$ cat config.mk
export PLATFORM = asap7
export DESIGN_NAME = uart_tx_cfg
export DESIGN_NICKNAME = d
export VERILOG_FILES = /design/src/rtl/uart_tx_cfg.sv
export SDC_FILE = /design/constraint.sdc
export NUM_CORES = 1
export LEC_CHECK = 0
export BUFFER_PORTS_ARGS = -buffer_cell BUFx3_ASAP7_75t_R
export CAP_MARGIN = 10
export CORE_ASPECT_RATIO = 0.9
export CORE_MARGIN = 1
export CORE_UTILIZATION = 53
export CORNER = BC
export DETAILED_ROUTE_END_ITERATION = 16
export PLACE_DENSITY_LB_ADDON = 0.15
export REMOVE_ABC_BUFFERS = 1
export SLEW_MARGIN = 20
export SYNTH_ARGS = -nofsm -noshare
export SYNTH_HDL_FRONTEND = slang
export SYNTH_SLANG_ARGS = --single-unit
$ cat constraint.sdc
# times in ps, capacitances in fF
create_clock -name clk -period 240 [get_ports clk]
set_clock_uncertainty 10 [all_clocks]
set_input_delay 72 -clock clk [delete_from_list [all_inputs] [get_ports clk]]
set_output_delay 72 -clock clk [all_outputs]
set_load 10 [all_outputs]
$ cat src/rtl/uart_tx_cfg.sv
// rtl/uart_tx_cfg.sv - UART transmitter with configurable data width, parity, stop bits and valid/ready input
module uart_tx_cfg #(
   parameter int CLOCK_SPEED  = 100_000_000,
   parameter int BAUD_RATE    = 9600,
   parameter int CLKS_PER_BIT = CLOCK_SPEED / BAUD_RATE,
   parameter int DATA_BITS    = 8,
   parameter int PARITY       = 0,
   parameter int STOP_BITS    = 1
) (
   input  logic                 clk,
   input  logic                 rst,
   input  logic                 in_valid,
   input  logic [DATA_BITS-1:0] in_data,
   output logic                 in_ready,
   output logic                 tx,
   output logic                 tx_busy,
   output logic                 tx_done
);
   localparam int CNT_W = $clog2(CLKS_PER_BIT);
   localparam int IDX_W = $clog2(DATA_BITS);
   localparam logic [CNT_W-1:0] CNT_LAST  = CNT_W'(CLKS_PER_BIT - 1);
   localparam logic [IDX_W-1:0] IDX_LAST  = IDX_W'(DATA_BITS - 1);
   localparam logic             STOP_LAST = 1'(STOP_BITS - 1);

   if (DATA_BITS < 5 || DATA_BITS > 9) begin : g_bad_data_bits
      $error("uart_tx_cfg: DATA_BITS must be 5..9");
   end
   if (PARITY < 0 || PARITY > 2) begin : g_bad_parity
      $error("uart_tx_cfg: PARITY must be 0, 1 or 2");
   end
   if (STOP_BITS < 1 || STOP_BITS > 2) begin : g_bad_stop_bits
      $error("uart_tx_cfg: STOP_BITS must be 1 or 2");
   end
   if (CLKS_PER_BIT < 2) begin : g_bad_clks_per_bit
      $error("uart_tx_cfg: CLKS_PER_BIT must be at least 2");
   end

   typedef enum logic [2:0] {S_IDLE, S_START, S_DATA, S_PAR, S_STOP} state_t;

   state_t               state;
   logic [CNT_W-1:0]     cnt;
   logic [IDX_W-1:0]     bit_idx;
   logic [DATA_BITS-1:0] sreg;
   logic                 par_bit;
   logic                 stop_cnt;
   logic                 tick;

   assign tick     = (cnt == CNT_LAST);
   assign in_ready = (state == S_IDLE);
   assign tx_busy  = (state != S_IDLE);
   assign tx_done  = (state == S_STOP) && tick && (stop_cnt == STOP_LAST);

   always_ff @(posedge clk or posedge rst) begin
      if (rst) begin
         state    <= S_IDLE;
         cnt      <= '0;
         bit_idx  <= '0;
         sreg     <= '0;
         par_bit  <= 1'b0;
         stop_cnt <= 1'b0;
         tx       <= 1'b1;
      end else begin
         if (state == S_IDLE || tick) cnt <= '0;
         else                         cnt <= cnt + CNT_W'(1);

         case (state)
            S_IDLE: begin
               if (in_valid) begin
                  sreg     <= in_data;
                  par_bit  <= (PARITY == 2) ? ~^in_data : ^in_data;
                  bit_idx  <= '0;
                  stop_cnt <= 1'b0;
                  state    <= S_START;
                  tx       <= 1'b0;
               end
            end
            S_START: begin
               if (tick) begin
                  state <= S_DATA;
                  tx    <= sreg[0];
               end
            end
            S_DATA: begin
               if (tick) begin
                  if (bit_idx == IDX_LAST) begin
                     if (PARITY != 0) begin
                        state <= S_PAR;
                        tx    <= par_bit;
                     end else begin
                        state <= S_STOP;
                        tx    <= 1'b1;
                     end
                  end else begin
                     // sreg[1] is the bit that becomes sreg[0] after this shift
                     sreg    <= sreg >> 1;
                     bit_idx <= bit_idx + IDX_W'(1);
                     tx      <= sreg[1];
                  end
               end
            end
            S_PAR: begin
               if (tick) begin
                  state <= S_STOP;
                  tx    <= 1'b1;
               end
            end
            S_STOP: begin
               if (tick) begin
                  if (stop_cnt == STOP_LAST) state <= S_IDLE;
                  else                       stop_cnt <= stop_cnt + 1'b1;
               end
            end
            default: begin
               state <= S_IDLE;
               tx    <= 1'b1;
            end
         endcase
      end
   end
endmodule
$ cat asap7_excerpts/config.mk
# From asap7/config.mk (excerpt)
# A value set with ?= is a default, which the design's own settings replace.
export DONT_USE_CELLS          = *x1p*_ASAP7* *xp*_ASAP7*
export DONT_USE_CELLS          += SDF* ICG*
export IO_PLACER_H             ?= M4
export IO_PLACER_V             ?= M5
export MIN_ROUTING_LAYER       ?= M2
export MIN_CLK_ROUTING_LAYER   ?= M4
export MAX_ROUTING_LAYER       ?= M7
$ cat asap7_excerpts/tech.lef
# From asap7/lef/asap7_tech_1x_201209.lef (excerpt)
LAYER M2
  TYPE ROUTING ;
  DIRECTION HORIZONTAL ;
  WIDTH 0.018 ;
  PITCH 0.045 0.036 ;
END M2
LAYER M3
  TYPE ROUTING ;
  DIRECTION VERTICAL ;
  PITCH 0.036 ;
  WIDTH 0.018 ;
END M3
LAYER M4
  TYPE ROUTING ;
  DIRECTION HORIZONTAL ;
  PITCH 0.048 ;
  WIDTH 0.024 ;
END M4
LAYER M5
  TYPE ROUTING ;
  DIRECTION VERTICAL ;
  PITCH 0.048 ;
  WIDTH 0.024 ;
END M5
LAYER M6
  TYPE ROUTING ;
  DIRECTION HORIZONTAL ;
  PITCH 0.064 ;
  WIDTH 0.032 ;
END M6
LAYER M7
  TYPE ROUTING ;
  DIRECTION VERTICAL ;
  PITCH 0.064 ;
  WIDTH 0.032 ;
  TYPE ROUTING ;
  DIRECTION VERTICAL ;
END M7
# From asap7/lef/asap7sc7p5t_28_R_1x_220121a.lef (excerpt)
SITE asap7sc7p5t
  CLASS CORE ;
  SIZE 0.054 BY 0.270 ;
END asap7sc7p5t
$ cat asap7_excerpts/setRC.tcl
# From asap7/setRC.tcl (excerpt)
# Resistance in kohm and capacitance in fF, per um of wire. Final timing uses extracted values instead.
set_layer_rc -layer M2 -resistance 4.62311E-02 -capacitance 1.84542E-01
set_layer_rc -layer M3 -resistance 3.63251E-02 -capacitance 1.53955E-01
set_layer_rc -layer M4 -resistance 2.03083E-02 -capacitance 1.89434E-01
set_layer_rc -layer M5 -resistance 1.93005E-02 -capacitance 1.71593E-01
set_layer_rc -layer M6 -resistance 1.18619E-02 -capacitance 1.76146E-01
set_layer_rc -layer M7 -resistance 1.25311E-02 -capacitance 1.47030E-01
set_wire_rc -signal -resistance 3.23151E-02 -capacitance 1.73323E-01
set_wire_rc -clock -resistance 5.13971E-02 -capacitance 1.44549E-01
$ cat asap7_excerpts/cells.lib
/* Parts of the Liberty data used for synthesis and timing (excerpt, values as in the source).
   Cells: for some kinds of gate, the type with the most total area after synthesis of the first
   run. It also covers part of the worst setup path after synthesis of the first run. Delay tables
   are given for some arcs of that path, cut to the rows and columns near its slews and loads. The
   other tables are samples, cut to their first index points. Units and nominal conditions, the same
   in each file, are given once. Other cells, attributes and tables are omitted. */
/* asap7/lib/NLDM/asap7sc7p5t_AO_RVT_FF_nldm_211120.lib.gz */
library (asap7sc7p5t_AO_RVT_FF_nldm_211120) {
  delay_model : table_lookup;
  capacitive_load_unit (1,ff);
  leakage_power_unit : "1pW";
  time_unit : "1ps";
  voltage_unit : "1V";
  nom_temperature : 0;
  nom_voltage : 0.77;
  operating_conditions (PVT_0P77V_0C) {
    process : 1;
    temperature : 0;
    voltage : 0.77;
  }
  cell (AO21x1_ASAP7_75t_R) {
    area : 0.08748;
    leakage_power () {
      value : 82.0151;
    }
    pin (Y) {
      direction : output;
      function : "(A1 * A2) + (B)";
    }
    pin (A1) {
      direction : input;
      capacitance : 0.620008;
      rise_capacitance : 0.620008;
      fall_capacitance : 0.611597;
    }
    pin (A2) {
      direction : input;
      capacitance : 0.634173;
      rise_capacitance : 0.634173;
      fall_capacitance : 0.634001;
    }
    pin (B) {
      direction : input;
      capacitance : 0.634463;
      rise_capacitance : 0.626818;
      fall_capacitance : 0.634463;
    }
  }
}
/* asap7/lib/NLDM/asap7sc7p5t_OA_RVT_FF_nldm_211120.lib.gz */
library (asap7sc7p5t_OA_RVT_FF_nldm_211120) {
  cell (OA21x2_ASAP7_75t_R) {
    area : 0.10206;
    leakage_power () {
      value : 118.393;
    }
    pin (Y) {
      direction : output;
      function : "(A1 * B) + (A2 * B)";
    }
    pin (A1) {
      direction : input;
      capacitance : 0.618357;
      rise_capacitance : 0.61012;
      fall_capacitance : 0.618357;
    }
    pin (A2) {
      direction : input;
      capacitance : 0.64849;
      rise_capacitance : 0.64849;
      fall_capacitance : 0.648421;
    }
    pin (B) {
      direction : input;
      capacitance : 0.636321;
      rise_capacitance : 0.636321;
      fall_capacitance : 0.629252;
    }
  }
}
/* asap7/lib/NLDM/asap7sc7p5t_SIMPLE_RVT_FF_nldm_211120.lib.gz */
library (asap7sc7p5t_SIMPLE_RVT_FF_nldm_250407) {
  lu_table_template (delay_template_7x7) {
    variable_1 : input_net_transition;
    variable_2 : total_output_net_capacitance;
  }
  power_lut_template (power_template_7x7) {
    variable_1 : input_transition_time;
    variable_2 : total_output_net_capacitance;
  }
  cell (AND2x2_ASAP7_75t_R) {
    area : 0.08748;
    pin (Y) {
      direction : output;
      function : "(A * B)";
      timing () {
        related_pin : "A";
        timing_sense : positive_unate;
        timing_type : combinational;
        cell_rise (delay_template_7x7) {
          index_1 ("40, 80, 160");
          index_2 ("2.88, 5.76, 11.52");
          values ( \
            "22.4671, 26.8813, 34.9042", \
            "25.939, 30.4172, 38.4643", \
            "30.0272, 34.6335, 42.7842" \
          );
        }
      }
    }
    pin (A) {
      direction : input;
      capacitance : 0.565527;
      rise_capacitance : 0.565527;
      fall_capacitance : 0.554236;
    }
    pin (B) {
      direction : input;
      capacitance : 0.577011;
      rise_capacitance : 0.576139;
      fall_capacitance : 0.577011;
    }
  }
  cell (AND3x1_ASAP7_75t_R) {
    area : 0.08748;
    cell_leakage_power : 64.4823;
    leakage_power () {
      value : 64.4823;
    }
    pin (Y) {
      direction : output;
      function : "(A * B * C)";
      internal_power () {
        related_pin : "C";
        rise_power (power_template_7x7) {
          index_1 ("5, 10, 20");
          index_2 ("0.72, 1.44");
          values ( \
            "0.362125, 0.371959", \
            "0.351447, 0.361175", \
            "0.34154, 0.347904" \
          );
        }
      }
    }
    pin (A) {
      direction : input;
      capacitance : 0.653322;
      rise_capacitance : 0.652422;
      fall_capacitance : 0.653322;
    }
    pin (B) {
      direction : input;
      capacitance : 0.612447;
      rise_capacitance : 0.612447;
      fall_capacitance : 0.601276;
    }
    pin (C) {
      direction : input;
      capacitance : 0.645417;
      rise_capacitance : 0.645417;
      fall_capacitance : 0.633478;
    }
  }
  cell (NAND2x1_ASAP7_75t_R) {
    area : 0.08748;
    cell_leakage_power : 73.0228;
    leakage_power () {
      value : 73.0228;
    }
    pin (Y) {
      direction : output;
      function : "(!A) + (!B)";
    }
    pin (A) {
      direction : input;
      capacitance : 1.07898;
      rise_capacitance : 1.07898;
      fall_capacitance : 1.04531;
    }
    pin (B) {
      direction : input;
      capacitance : 1.08055;
      rise_capacitance : 1.07894;
      fall_capacitance : 1.08055;
    }
  }
  cell (NOR2x1_ASAP7_75t_R) {
    area : 0.08748;
    pin (Y) {
      direction : output;
      function : "(!A * !B)";
      timing () {
        related_pin : "B";
        timing_sense : negative_unate;
        timing_type : combinational;
        cell_rise (delay_template_7x7) {
          index_1 ("20, 40, 80");
          index_2 ("5.76, 11.52");
          values ( \
            "23.8618, 38.6546", \
            "30.0901, 45.1159", \
            "39.0425, 57.5385" \
          );
        }
      }
    }
    pin (A) {
      direction : input;
      capacitance : 1.08944;
      rise_capacitance : 1.05275;
      fall_capacitance : 1.08944;
    }
    pin (B) {
      direction : input;
      capacitance : 1.10419;
      rise_capacitance : 1.10419;
      fall_capacitance : 1.10223;
    }
  }
  cell (OR4x1_ASAP7_75t_R) {
    area : 0.10206;
    pin (Y) {
      direction : output;
      function : "(A) + (B) + (C) + (D)";
      timing () {
        related_pin : "A";
        timing_sense : positive_unate;
        timing_type : combinational;
        cell_fall (delay_template_7x7) {
          index_1 ("20, 40");
          index_2 ("1.44, 2.88");
          values ( \
            "28.3186, 33.0125", \
            "33.297, 38.0753" \
          );
        }
      }
    }
    pin (A) {
      direction : input;
      capacitance : 0.65693;
      rise_capacitance : 0.65693;
      fall_capacitance : 0.65538;
    }
    pin (B) {
      direction : input;
      capacitance : 0.613645;
      rise_capacitance : 0.602144;
      fall_capacitance : 0.613645;
    }
    pin (C) {
      direction : input;
      capacitance : 0.612334;
      rise_capacitance : 0.599666;
      fall_capacitance : 0.612334;
    }
    pin (D) {
      direction : input;
      capacitance : 0.630443;
      rise_capacitance : 0.61667;
      fall_capacitance : 0.630443;
    }
  }
  cell (OR5x1_ASAP7_75t_R) {
    area : 0.11664;
    pin (Y) {
      direction : output;
      function : "(A) + (B) + (C) + (D) + (E)";
      timing () {
        related_pin : "E";
        timing_sense : positive_unate;
        timing_type : combinational;
        cell_fall (delay_template_7x7) {
          index_1 ("5, 10, 20, 40");
          index_2 ("0.72, 1.44, 2.88");
          values ( \
            "31.5083, 34.6834, 39.835", \
            "32.3439, 35.5111, 40.6736", \
            "33.7983, 36.968, 42.1233", \
            "36.176, 39.3605, 44.5211" \
          );
        }
      }
    }
    pin (A) {
      direction : input;
      capacitance : 0.56734;
      rise_capacitance : 0.56734;
      fall_capacitance : 0.565436;
    }
    pin (B) {
      direction : input;
      capacitance : 0.522478;
      rise_capacitance : 0.511084;
      fall_capacitance : 0.522478;
    }
    pin (C) {
      direction : input;
      capacitance : 0.520474;
      rise_capacitance : 0.508527;
      fall_capacitance : 0.520474;
    }
    pin (D) {
      direction : input;
      capacitance : 0.52088;
      rise_capacitance : 0.508005;
      fall_capacitance : 0.52088;
    }
    pin (E) {
      direction : input;
      capacitance : 0.561649;
      rise_capacitance : 0.547954;
      fall_capacitance : 0.561649;
    }
  }
}
/* asap7/lib/NLDM/asap7sc7p5t_SEQ_RVT_FF_nldm_220123.lib */
library (asap7sc7p5t_SEQ_RVT_FF_nldm_220123) {
  lu_table_template (delay_template_7x7) {
    variable_1 : input_net_transition;
    variable_2 : total_output_net_capacitance;
  }
  power_lut_template (passive_power_template_7x1) {
    variable_1 : input_transition_time;
  }
  cell (DFFASRHQNx1_ASAP7_75t_R) {
    area : 0.37908;
    leakage_power () {
      value : 190.671;
    }
    pin (QN) {
      direction : output;
      function : "IQN";
      timing () {
        related_pin : "CLK";
        timing_sense : non_unate;
        timing_type : rising_edge;
        cell_fall (delay_template_7x7) {
          index_1 ("5, 10");
          index_2 ("1.44, 2.88, 5.76, 11.52");
          values ( \
            "40.4407, 46.7566, 56.3899, 71.9257", \
            "41.9779, 48.2945, 57.9249, 73.4601" \
          );
        }
      }
    }
    pin (CLK) {
      direction : input;
      capacitance : 0.503152;
      rise_capacitance : 0.503152;
      fall_capacitance : 0.502958;
      internal_power () {
        when : "(!D * !RESETN * !SETN * !QN)";
        rise_power (passive_power_template_7x1) {
          index_1 ("5, 10, 20");
          values ( \
            "0.3345, 0.32966, 0.324972" \
          );
        }
      }
    }
    pin (D) {
      direction : input;
      capacitance : 0.623429;
      rise_capacitance : 0.623429;
      fall_capacitance : 0.620511;
    }
    pin (RESETN) {
      direction : input;
      capacitance : 0.802909;
      rise_capacitance : 0.802909;
      fall_capacitance : 0.800303;
    }
    pin (SETN) {
      direction : input;
      capacitance : 1.16446;
      rise_capacitance : 1.16211;
      fall_capacitance : 1.16446;
    }
    ff (IQN,IQNN) {
      clear : "!SETN";
      clocked_on : "CLK";
      next_state : "!D";
      preset : "!RESETN";
    }
  }
}
# Cells and area after synthesis of the first run, for the excerpt's cell types
# lib_cell count area_um2
set synth_cells_by_type {}
lappend synth_cells_by_type {DFFASRHQNx1 29 10.993}
lappend synth_cells_by_type {AND3x1 18 1.575}
lappend synth_cells_by_type {NAND2x1 13 1.137}
lappend synth_cells_by_type {AO21x1 12 1.050}
lappend synth_cells_by_type {OA21x2 10 1.021}
lappend synth_cells_by_type {AND2x2 7 0.612}
lappend synth_cells_by_type {OR4x1 5 0.510}
lappend synth_cells_by_type {NOR2x1 4 0.350}
lappend synth_cells_by_type {OR5x1 3 0.350}
lappend synth_cells_by_type {{other types (17)} 60 5.380}
lappend synth_cells_by_type {{all cells} 161 22.978}

# Slew, load and delay along the worst setup path after synthesis of the first run
# No wires, ideal clock.
dict set report synth_path_start {
  path_kind {flip-flop to output port}
  launch_clock_arrival_ps 0.0
}
# lib_cell pins edge_in_out input_slew_ps load_fF arc_delay_ps t_out_ps
set synth_path_arcs {}
lappend synth_path_arcs {DFFASRHQNx1 {CLK to QN} {rise to fall} 0.0 4.75 51.5 51.5}
lappend synth_path_arcs {OR4x1 {A to Y} {fall to fall} 35.7 2.24 34.9 86.3}
lappend synth_path_arcs {OR5x1 {E to Y} {fall to fall} 18.1 2.75 41.4 127.7}
lappend synth_path_arcs {NOR2x1 {B to Y} {fall to rise} 22.2 6.41 26.2 154.0}
lappend synth_path_arcs {AND2x2 {A to Y} {rise to rise} 41.6 10.00 32.9 186.9}
dict set report synth_capture {
  arrival_ps 186.9
  t_required_ps 158.0
  path_slack_ps -28.9
}

==> run summary, run 1 <==
maxcap violations: 0
Worst path max stage delay: 46 ps
most common library cells after synthesis: DFFASRHQNx1, INVx1, AND3x1
TritonCTS Buffers: 5
worst vdd ir: 4690 uV
post-synthesis cell type count: 26
cts hold-fix bufs: 0
Startpoint Class: flop
vias in the first global route: 1627
core area: 41.1 um^2
drt pass-1 iters: 4
fin crit period: 275 ps
Filler cells: 239
Root Driver: BUFx2
first-pass GRT wire length: 719 um
leakage power total: 15.6 nW
starting density of the core: 0.560
Syn Inst Count: 161
final core utilization: 0.706
slew margin rel.: 0.797
CP endpoint kind: output pin
Syn Std Cell Area: 23.0 um^2
period utilization: 1.15
layout cell share with drive strength beyond 1: 0.325
register area: 11.0 um^2
crit path from: cnt[3]$_DFF_PP0_
Initial DRC Count: 18
Clock Pin Slew Worst Setup and Hold Paths: 19 ps
area of the multi-input gates: 10.6 um^2
Antenna Violating Nets Remaining: 0
Die Wd: 8.94 um
RePlAce Congestion: 0.532
Worst-Skew Late Latency: 35 ps
CP max stage cell: DFFASRHQNx1
Port-buffer cells: 14
Post-Route WL: 418 um
Syn-to-layout area delta: 26.1%
Final setup violation count: 1
R2R depth: 6
CP Data Required Time: 158 ps
H-tree Lvls: 2
Die ar.: 73.7 um^2
Via Count: 1701
GRT Util Overall: 0.0771
Hold Path Origin: tx$_DFFE_PP1P_
Max Fclk: 3640 MHz
Seq/Total Area, Yosys: 0.478
DPL Wire Length: 313 um
Slew Viols, Final: 0
Clock Sinks: 29
Ports: 15
clk buf depth: 2
Critical Path AT: 193 ps
ant diodes: 0
Avg Cell Area, Syn: 0.143 um^2
Final TNS setup: -35.0 ps
Area contributors post-synth: DFFASRHQNx1, AND3x1, NAND2x1
#FFs+latches synth: 29
status: complete, but fails checks
PnR worst setup slack: -35.0 ps
Die Ht: 8.25 um
failing checks: setup timing
# DRC: 0
HP Class: flop to flop
Syn. warnings: 1
largest net degree at the start of global routing: 23
CP Max Fanout: 2
cell chain of the critical path: OR4x1 > OR5x1 > NOR2x1 > AND2x2 > BUFx6f
reg2reg start: state[1]$_DFFE_PP0P_
CTS tree: done
standard-cell rows: 22
CP Class: flop to output pin
wire per inst: 1.54 um
FFs w/ async S/R, synth: 1.00
total power: 0.507 mW
number of vias per cell: 6.25
top cell type's share of synthesized area: 0.478
Main synth FF type: DFFASRHQNx1
WHS Path Cells: 1
final hold violations: 0
Nets: 239
unrepaired setup endpoints after global routing: true
top-count cell post-synth: DFFASRHQNx1
Worst-Margin Slew: 64.9 ps
pwr dens: 17500 nW/um^2
Final Cell Area: 29.0 um^2
GR Overflow Total: 0
area leader, netlist: DFFASRHQNx1
DP Area: 27.9 um^2
## cells in the final DEF, fill, tap and decap left out
master       netlist  layout
BUFx3              0      37
DFFASRHQNx1       29      29
TIEHIx1            1      29
INVx1             19      19
AND3x1            18      17
NAND2x1           13      13
AO21x1            12      12
OA21x2            10      10
OAI21x1            7       7
AND2x2             7       7
OR3x1              6       6
BUFx2              5       6
OR4x1              5       5
NOR2x1             4       4
XOR2x2             4       4
OR5x1              3       3
OA211x2            3       3
AOI21x1            3       3
AND4x1             2       2
OAI22x1            2       2
AO32x1             2       2
AND3x2             0       1
AO22x1             1       1
NAND2x2            1       1
AO21x2             1       1
OR2x4              1       1
OR2x2              1       1
BUFx8              0       1
BUFx6f             1       1
## power breakdown
group / leakage, nW / internal [mW] / switching (mW)
combinational: 12.0 / 0.0959 / 0.0844
sequential: 3.18 / 0.191 / 0.0254
clock: 0.413 / 0.0519 / 0.0577
total: 15.6 / 0.339 / 0.168
## repair_timing
action | in CTS | in global routing
setup buffers | 5 | 0
endpoints found under the setup margin | 3 | 3
hold endpoints to repair | 0 | 0
pin swaps | 2 | 1
gates resized for setup | 2 | 1
## cell type report
cell class	instances	area share
sequential	29	0.379
timing repair buffer	38	0.117
clock buffer	7	0.0211
multi-input combinational	106	0.366
tap	44	0.0443
tie	29	0.0438
inverter	19	0.0287
## critical path, delay by kind of cell (launching register included)
family	cells	cell delay, ps
buffers and inverters	1	16
DFF	1	46
and+or+nand+nor	4	95
## stage by stage
stage / setup slack, ps / hold slack [ps] / instances
global route: -43.0 / 32.0 / 272
global placement: 3.22 / 29.6 / 260
floorplan: -28.9 / 28.0 / 183
finish: -35.0 / 30.2 / 272
CTS: -34.5 / 30.5 / 272
detailed placement: -0.0212 / 30.5 / 260
## final timing paths
path	endpoint	slack [ps]
max in group asynchronous	cnt[0]$_DFF_PP0_	133
hold / removal	tx$_DFFE_PP1P_	30
min in group asynchronous	sreg[1]$_DFFE_PP0P_	35
setup / recovery	tx_done	-35
hold reg to reg	tx$_DFFE_PP1P_	30
setup reg to reg	sreg[3]$_DFFE_PP0P_	8
## cells by family after synthesis
kind of cell / synth area share
AO/OA/AOI/OAI: 0.189
XOR/XNOR: 0.0279
buffers and inverters: 0.0584
flip-flops: 0.478
other: 0.00190
AND/OR/NAND/NOR: 0.244
## sequential cells by signal, summed over array words and instances, names as in the netlist
name,count
bit_idx,3
cnt,14
sreg,8
state,3
tx,1
## routing by layer
metal,vias up,GRT usage,wire length [um]
M1,658,-,-
M2,917,0.168,149
M3,108,0.158,211
M4,18,0.0228,44
M5,0,0.0283,13
M6,0,0,0
M7,-,0,0
Note: power is estimated with default switching activity, not from simulation.
==> inputs of run 2 (changes only) <==
--- a/config.mk
+++ b/config.mk
@@ -8,10 +8,10 @@
 export BUFFER_PORTS_ARGS = -buffer_cell BUFx3_ASAP7_75t_R
 export CAP_MARGIN = 10
 export CORE_ASPECT_RATIO = 0.9
-export CORE_MARGIN = 1
 export CORE_UTILIZATION = 53
 export CORNER = BC
 export DETAILED_ROUTE_END_ITERATION = 16
+export GPL_TIMING_DRIVEN = 0
 export PLACE_DENSITY_LB_ADDON = 0.15
 export REMOVE_ABC_BUFFERS = 1
 export SLEW_MARGIN = 20
==> run 2 against run 1 <==
Effect of this change:
- the flow still finishes with violations (setup timing)
- cell count increased by 1.1%
- worst hold slack worse by 0.56 ps
- power rose by 8.5%
- wire length increased by 0.24%
- critical endpoint unchanged
- largest cell class unchanged
- highest routed layer unchanged
==> run summary, run 2 (synthesized netlist as in run 1, its figures left out) <==
status: complete, but fails checks
failing checks: setup timing
Die Ht: 8.25 um (unchanged)
most common cell after layout, fill and taps aside: BUFx3
Final TNS setup: -42.2 ps (-7.24 ps)
Antenna Violating Nets Remaining: 0 (unchanged)
Final setup violation count: 1 (unchanged)
switching portion of total power: 0.311 (-0.0197)
first-pass GRT wire length: 713 um (-0.83%)
vias in the first global route: 1646 (+1.2%)
wire per inst: 1.52 um (-0.85%)
register area: 11.0 um^2 (unchanged)
highest-count cells in the layout ignoring fill and taps: BUFx3, DFFASRHQNx1, TIEHIx1
CP Data Required Time: 158 ps (about the same)
largest net degree at the start of global routing: 30 (+30%)
pre-CTS setup slack: -48.6 ps (-48.5 ps)
Layout Cells excl Fill: 275 (+1.1%)
H-tree Lvls: 2 (unchanged)
unrepaired setup endpoints after global routing: true
Initial DRC Count: 46 (+28)
GRT Util Overall: 0.0761 (-0.000984)
max reg flops: 14 (unchanged)
area of the multi-input gates: 11.0 um^2 (+3.3%)
period utilization: 1.18 (+0.0302)
layout cell share with drive strength beyond 1: 0.351 (+0.0261)
Clock Pin Slew Worst Setup and Hold Paths: 21 ps (+2 ps)
maxcap violations: 0 (unchanged)
Die ar.: 73.7 um^2 (unchanged)
Startpoint Class: flop
fin crit period: 282 ps (+7.24 ps)
GR Overflow Total: 0 (unchanged)
DPL Wire Length: 277 um (-12%)
Worst-Margin Slew: 182 ps (+117 ps)
Hold Path Origin: tx$_DFFE_PP1P_
PnR worst setup slack: -42.2 ps (-7.24 ps)
# DRC: 0 (unchanged)
starting density of the core: 0.560 (unchanged)
core area: 41.1 um^2 (unchanged)
slew margin rel.: 0.431 (-0.366)
Post-Route WL: 419 um (+0.24%)
clk buf depth: 2 (unchanged)
pwr dens: 18400 nW/um^2 (+5.0%)
largest reg by FF count: cnt
crit path from: cnt[2]$_DFF_PP0_
CP endpoint kind: output pin
Nets: 241 (+0.84%)
Root Driver: BUFx2
HP Class: flop to flop
CP Max Fanout: 3 (+1)
standard-cell rows: 22 (unchanged)
cts hold-fix bufs: 0 (unchanged)
Worst-Skew Late Latency: 37 ps (about the same)
Combinational Power Share: 0.321 (-0.035)
number of vias per cell: 6.27 (+0.25%)
final core utilization: 0.729 (+0.0234)
Clock Sinks: 29 (unchanged)
TritonCTS Buffers: 5 (unchanged)
worst vdd ir: 5650 uV (+21%)
Seq pwr share: 0.396 (-0.032)
Port-buffer cells: 14 (unchanged)
reg2reg start: state[1]$_DFFE_PP0P_
total power: 0.550 mW (+8.5%)
leakage power total: 16.8 nW (+7.3%)
sw power: 0.171 mW (+2.0%)
Syn-to-layout area delta: 30.3%
CP Class: flop to output pin
drt pass-1 iters: 3 (-1)
Internal Power: 0.379 mW (+12%)
Critical Path AT: 200 ps (+7 ps)
Max Fclk: 3540 MHz (-2.6%)
final hold violations: 0 (unchanged)
Via Count: 1724 (+1.4%)
Largest regs: cnt (14), sreg (8)
placed cell count: 241 (-7.3%)
RePlAce Congestion: 0.527 (-0.85%)
Slew Viols, Final: 0 (unchanged)
ant diodes: 0 (unchanged)
CTS tree: done
Clock Power Share: 0.282 (+0.066)
Die Wd: 8.94 um (unchanged)
Ports: 15 (unchanged)
Filler cells: 203 (-15%)
==> run 2: cell count changes in the layout (fill, tap and decap cells not counted), sizes merged <==
cell	delta
BUF	+3
==> run 2: routing by layer <==
metal,routed length (um),up-vias,GRT usage
M1,-,663,-
M3,214,93,0.156
M4,38,12,0.0285
M2,154,956,0.162
M7,0,-,0
M6,0,0,0
M5,12,0,0.0254
==> run 2: timing repair <==
item	CTS	global route
endpoints found under the setup margin	14	12
pin swaps	2	4
setup buffers	13	13
gates resized for setup	8	6
==> run 2: power groups by stage <==
stage	Clock (mW)	Sequential, mW	Combinational [mW]
floorplan	0	0.228	0.121
global placement	0	0.232	0.138
detailed placement	0	0.233	0.140
CTS	0.157	0.217	0.170
global route	0.163	0.220	0.184
finish	0.155	0.218	0.177
==> run 2: worst max-delay path, stage by stage, from the launching register on <==
cell and delay (ps):
DFFASRHQNx1 46, OR4x1 34, OR5x1 40, NOR2x2 12
AND2x4 15, BUFx6f 15
==> run 2: layout make-up <==
| type | count | area share |
|---|---|---|
| tie cells | 29 | 0.0424 |
| well taps | 44 | 0.0428 |
| multi-input cells | 106 | 0.366 |
| repair buffers | 40 | 0.121 |
| inverters | 19 | 0.0292 |
| clock buffers | 8 | 0.0316 |
| flip-flops and latches | 29 | 0.367 |
==> run 2: worst paths after layout <==
| path | slack, ps | end | cells past startpoint |
|---|---|---|---|
| hold reg to reg | 30 | tx$_DFFE_PP1P_ | 1 |
| setup / recovery | -42 | tx_done | 5 |
| setup reg to reg | 5 | sreg[6]$_DFFE_PP0P_ | 8 |
| hold / removal | 30 | tx$_DFFE_PP1P_ | 1 |
| max in group asynchronous | 86 | tx$_DFFE_PP1P_ | 2 |
| min in group asynchronous | 69 | cnt[13]$_DFF_PP0_ | 2 |
==> run 2: metrics by stage <==
stage                     hold WS, ps  cell area (um^2)
final                            29.7              29.9
after global routing             31.2              29.9
after CTS                        29.6              28.5
after detailed placement         29.7              26.2
after global placement           29.5              26.2
after floorplan                  28.0              23.7
==> inputs of run 3 (changes only) <==
--- a/config.mk
+++ b/config.mk
@@ -8,8 +8,9 @@
 export BUFFER_PORTS_ARGS = -buffer_cell BUFx3_ASAP7_75t_R
 export CAP_MARGIN = 10
 export CORE_ASPECT_RATIO = 0.9
-export CORE_UTILIZATION = 53
+export CORE_UTILIZATION = 50
 export CORNER = BC
+export CTS_CLUSTER_DIAMETER = 8
 export DETAILED_ROUTE_END_ITERATION = 16
 export GPL_TIMING_DRIVEN = 0
 export PLACE_DENSITY_LB_ADDON = 0.15
==> run 3 against run 2 <==
Effect of this change:
- the flow still finishes with violations (setup timing)
- utilization fell by 5.9 points
- power fell by 7.3%
- clock-buffer cell count fell by 1
- register-to-register slack barely moved
- highest routed layer unchanged
- cell count fell by 1.1%
- global-route usage fell by 0.38 points
- combinational power barely moved
- sequential share of layout area rose by 0.64 points
- fmax rose by 0.18%
- critical path depth did not move
==> run summary, run 3 (synthesized netlist as in run 1, its figures left out) <==
sw power: 0.170 mW (-0.42%)
Largest regs: cnt (14), sreg (8)
ant diodes: 0 (unchanged)
Nets: 237 (-1.7%)
Die Wd: 9.15 um (+2.3%)
cts hold-fix bufs: 0 (unchanged)
highest-count cells in the layout ignoring fill and taps: BUFx3, DFFASRHQNx1, TIEHIx1
CP Class: flop to output pin
Antenna Violating Nets Remaining: 0 (unchanged)
HP Class: flop to flop
Final TNS setup: -41.8 ps (+0.370 ps)
GRT Util Overall: 0.0723 (-0.00379)
GR Overflow Total: 0 (unchanged)
Final setup violation count: 2 (+1)
leakage power total: 16.0 nW (-4.6%)
failing checks: setup timing
CP Data Required Time: 158 ps (about the same)
CTS tree: done
Critical Path AT: 200 ps (about the same)
Die ar.: 77.1 um^2 (+4.6%)
wl on M2: 165 um (+7.1%)
switching portion of total power: 0.334 (+0.0232)
DPL Wire Length: 277 um (+0.18%)
max reg flops: 14 (unchanged)
final hold violations: 0 (unchanged)
number of vias per cell: 6.42 (+2.3%)
pre-CTS setup slack: -47.4 ps (+1.11 ps)
worst vdd ir: 4910 uV (-13%)
Internal Power: 0.339 mW (-10%)
Root Driver: BUFx2
RePlAce Congestion: 0.515 (-2.2%)
CP endpoint kind: output pin
H-tree Lvls: 2 (unchanged)
Clock Pin Slew Worst Setup and Hold Paths: 20 ps (about the same)
maxcap violations: 0 (unchanged)
largest reg by FF count: cnt
Via Count: 1745 (+1.2%)
TritonCTS Buffers: 5 (unchanged)
WL M4: 36 um (-5.3%)
Seq pwr share: 0.428 (+0.032)
wire per inst: 1.58 um (+3.8%)
period utilization: 1.17 (-0.00207)
M3 WL: 220 um (+2.8%)
Initial DRC Count: 38 (-17%)
Die Ht: 8.43 um (+2.2%)
Max Fclk: 3550 MHz (+0.18%)
Ports: 15 (unchanged)
Post-Route WL: 430 um (+2.6%)
# DRC: 0 (unchanged)
starting density of the core: 0.523 (-0.0366)
Combinational Power Share: 0.349 (+0.028)
most common cell after layout, fill and taps aside: BUFx3
largest net degree at the start of global routing: 30 (unchanged)
core area: 43.9 um^2 (+7.0%)
first-pass GRT wire length: 713 um (unchanged)
pwr dens: 17300 nW/um^2 (-5.7%)
Slew Viols, Final: 0 (unchanged)
CP Max Fanout: 3 (unchanged)
Clock Power Share: 0.222 (-0.060)
Syn-to-layout area delta: 28.1%
PnR worst setup slack: -41.7 ps (+0.497 ps)
fin crit period: 282 ps (-0.497 ps)
Startpoint Class: flop
layout cell share with drive strength beyond 1: 0.332 (-0.0188)
Clock Sinks: 29 (unchanged)
drt pass-1 iters: 3 (unchanged)
vias in the first global route: 1579 (-4.1%)
Worst-Skew Late Latency: 36 ps (about the same)
status: complete, but fails checks
unrepaired setup endpoints after global routing: true
standard-cell rows: 23 (+4.5%)
Port-buffer cells: 14 (unchanged)
slew margin rel.: 0.427 (-0.00436)
Worst-Margin Slew: 183 ps (+1.39 ps)
clk buf depth: 2 (unchanged)
==> run 3: cell types whose count changed in the layout (fill, tap and decap cells not counted) <==
cell,previous run,this run
BUFx2,5,6
AND2x2,6,7
NAND2x1,13,14
BUFx8,2,1
BUFx12f,0,1
AND2x4,1,0
BUFx3,38,32
BUFx12,1,0
==> run 3: final timing paths <==
kind | from | end | slack [ps] | cells after the start
worst min register to register | tx$_DFFE_PP1P_ | tx$_DFFE_PP1P_ | 29 | 1
max in group asynchronous | rst | tx$_DFFE_PP1P_ | 88 | 2
min in group asynchronous | rst | state[2]$_DFFE_PP0P_ | 68 | 2
worst max-delay path | cnt[3]$_DFF_PP0_ | tx_done | -42 | 5
worst min-delay path | tx$_DFFE_PP1P_ | tx$_DFFE_PP1P_ | 29 | 1
worst max register to register | state[1]$_DFFE_PP0P_ | bit_idx[2]$_DFFE_PP0P_ | 5 | 8
==> run 3: what timing repair did <==
| action | in CTS | in global routing |
|---|---|---|
| setup endpoints to repair | 14 | 13 |
| resized for setup | 12 | 4 |
| pin swaps | 3 | 3 |
| hold endpoints to repair | 0 | 0 |
| gates cloned | 0 | 1 |
| setup buffers | 14 | 7 |
==> run 3: area by class of cell <==
class                   count  area [um^2]
fillers                   226         14.5
repair buffers             35         3.35
clock buffers               7        0.612
flip-flops and latches     29         11.0
well taps                  46         1.34
inverters                  19        0.875
tie cells                  29         1.27
multi-input cells         107         11.0
==> run 3: power groups by stage <==
stage                     Clock, mW  Sequential (mW)  Combinational (mW)
after detailed placement          0            0.232               0.140
after CTS                     0.115            0.218               0.172
after global placement            0            0.232               0.138
final                         0.113            0.218               0.178
after floorplan                   0            0.228               0.121
after global routing          0.120            0.220               0.185
==> run 3: metal layers <==
layer / up-vias / global-route usage / share of wire
M1: 655 / - / -
M3: 95 / 0.155 / 0.51
M7: - / 0 / 0
M4: 14 / 0.0244 / 0.084
M2: 981 / 0.153 / 0.38
M5: 0 / 0.0173 / 0.019
M6: 0 / 0 / 0
==> run 3: stage by stage <==
stage	cells	power (mW)	util	cell area (um^2)	hold WS, ps
after global placement	243	0.370	0.598	26.3	29.4
after detailed placement	243	0.372	0.598	26.3	29.7
after CTS	264	0.505	0.648	28.5	29.8
after global routing	272	0.525	0.670	29.4	31.1
after floorplan	183	0.349	-	23.7	28.0
final	272	0.509	0.670	29.4	29.5
==> run 3: critical path, stage by stage (launching register included) <==
cell         delay, ps
DFFASRHQNx1         45
OR4x1               35
OR5x1               40
NOR2x2              11
AND2x2              16
BUFx6f              16
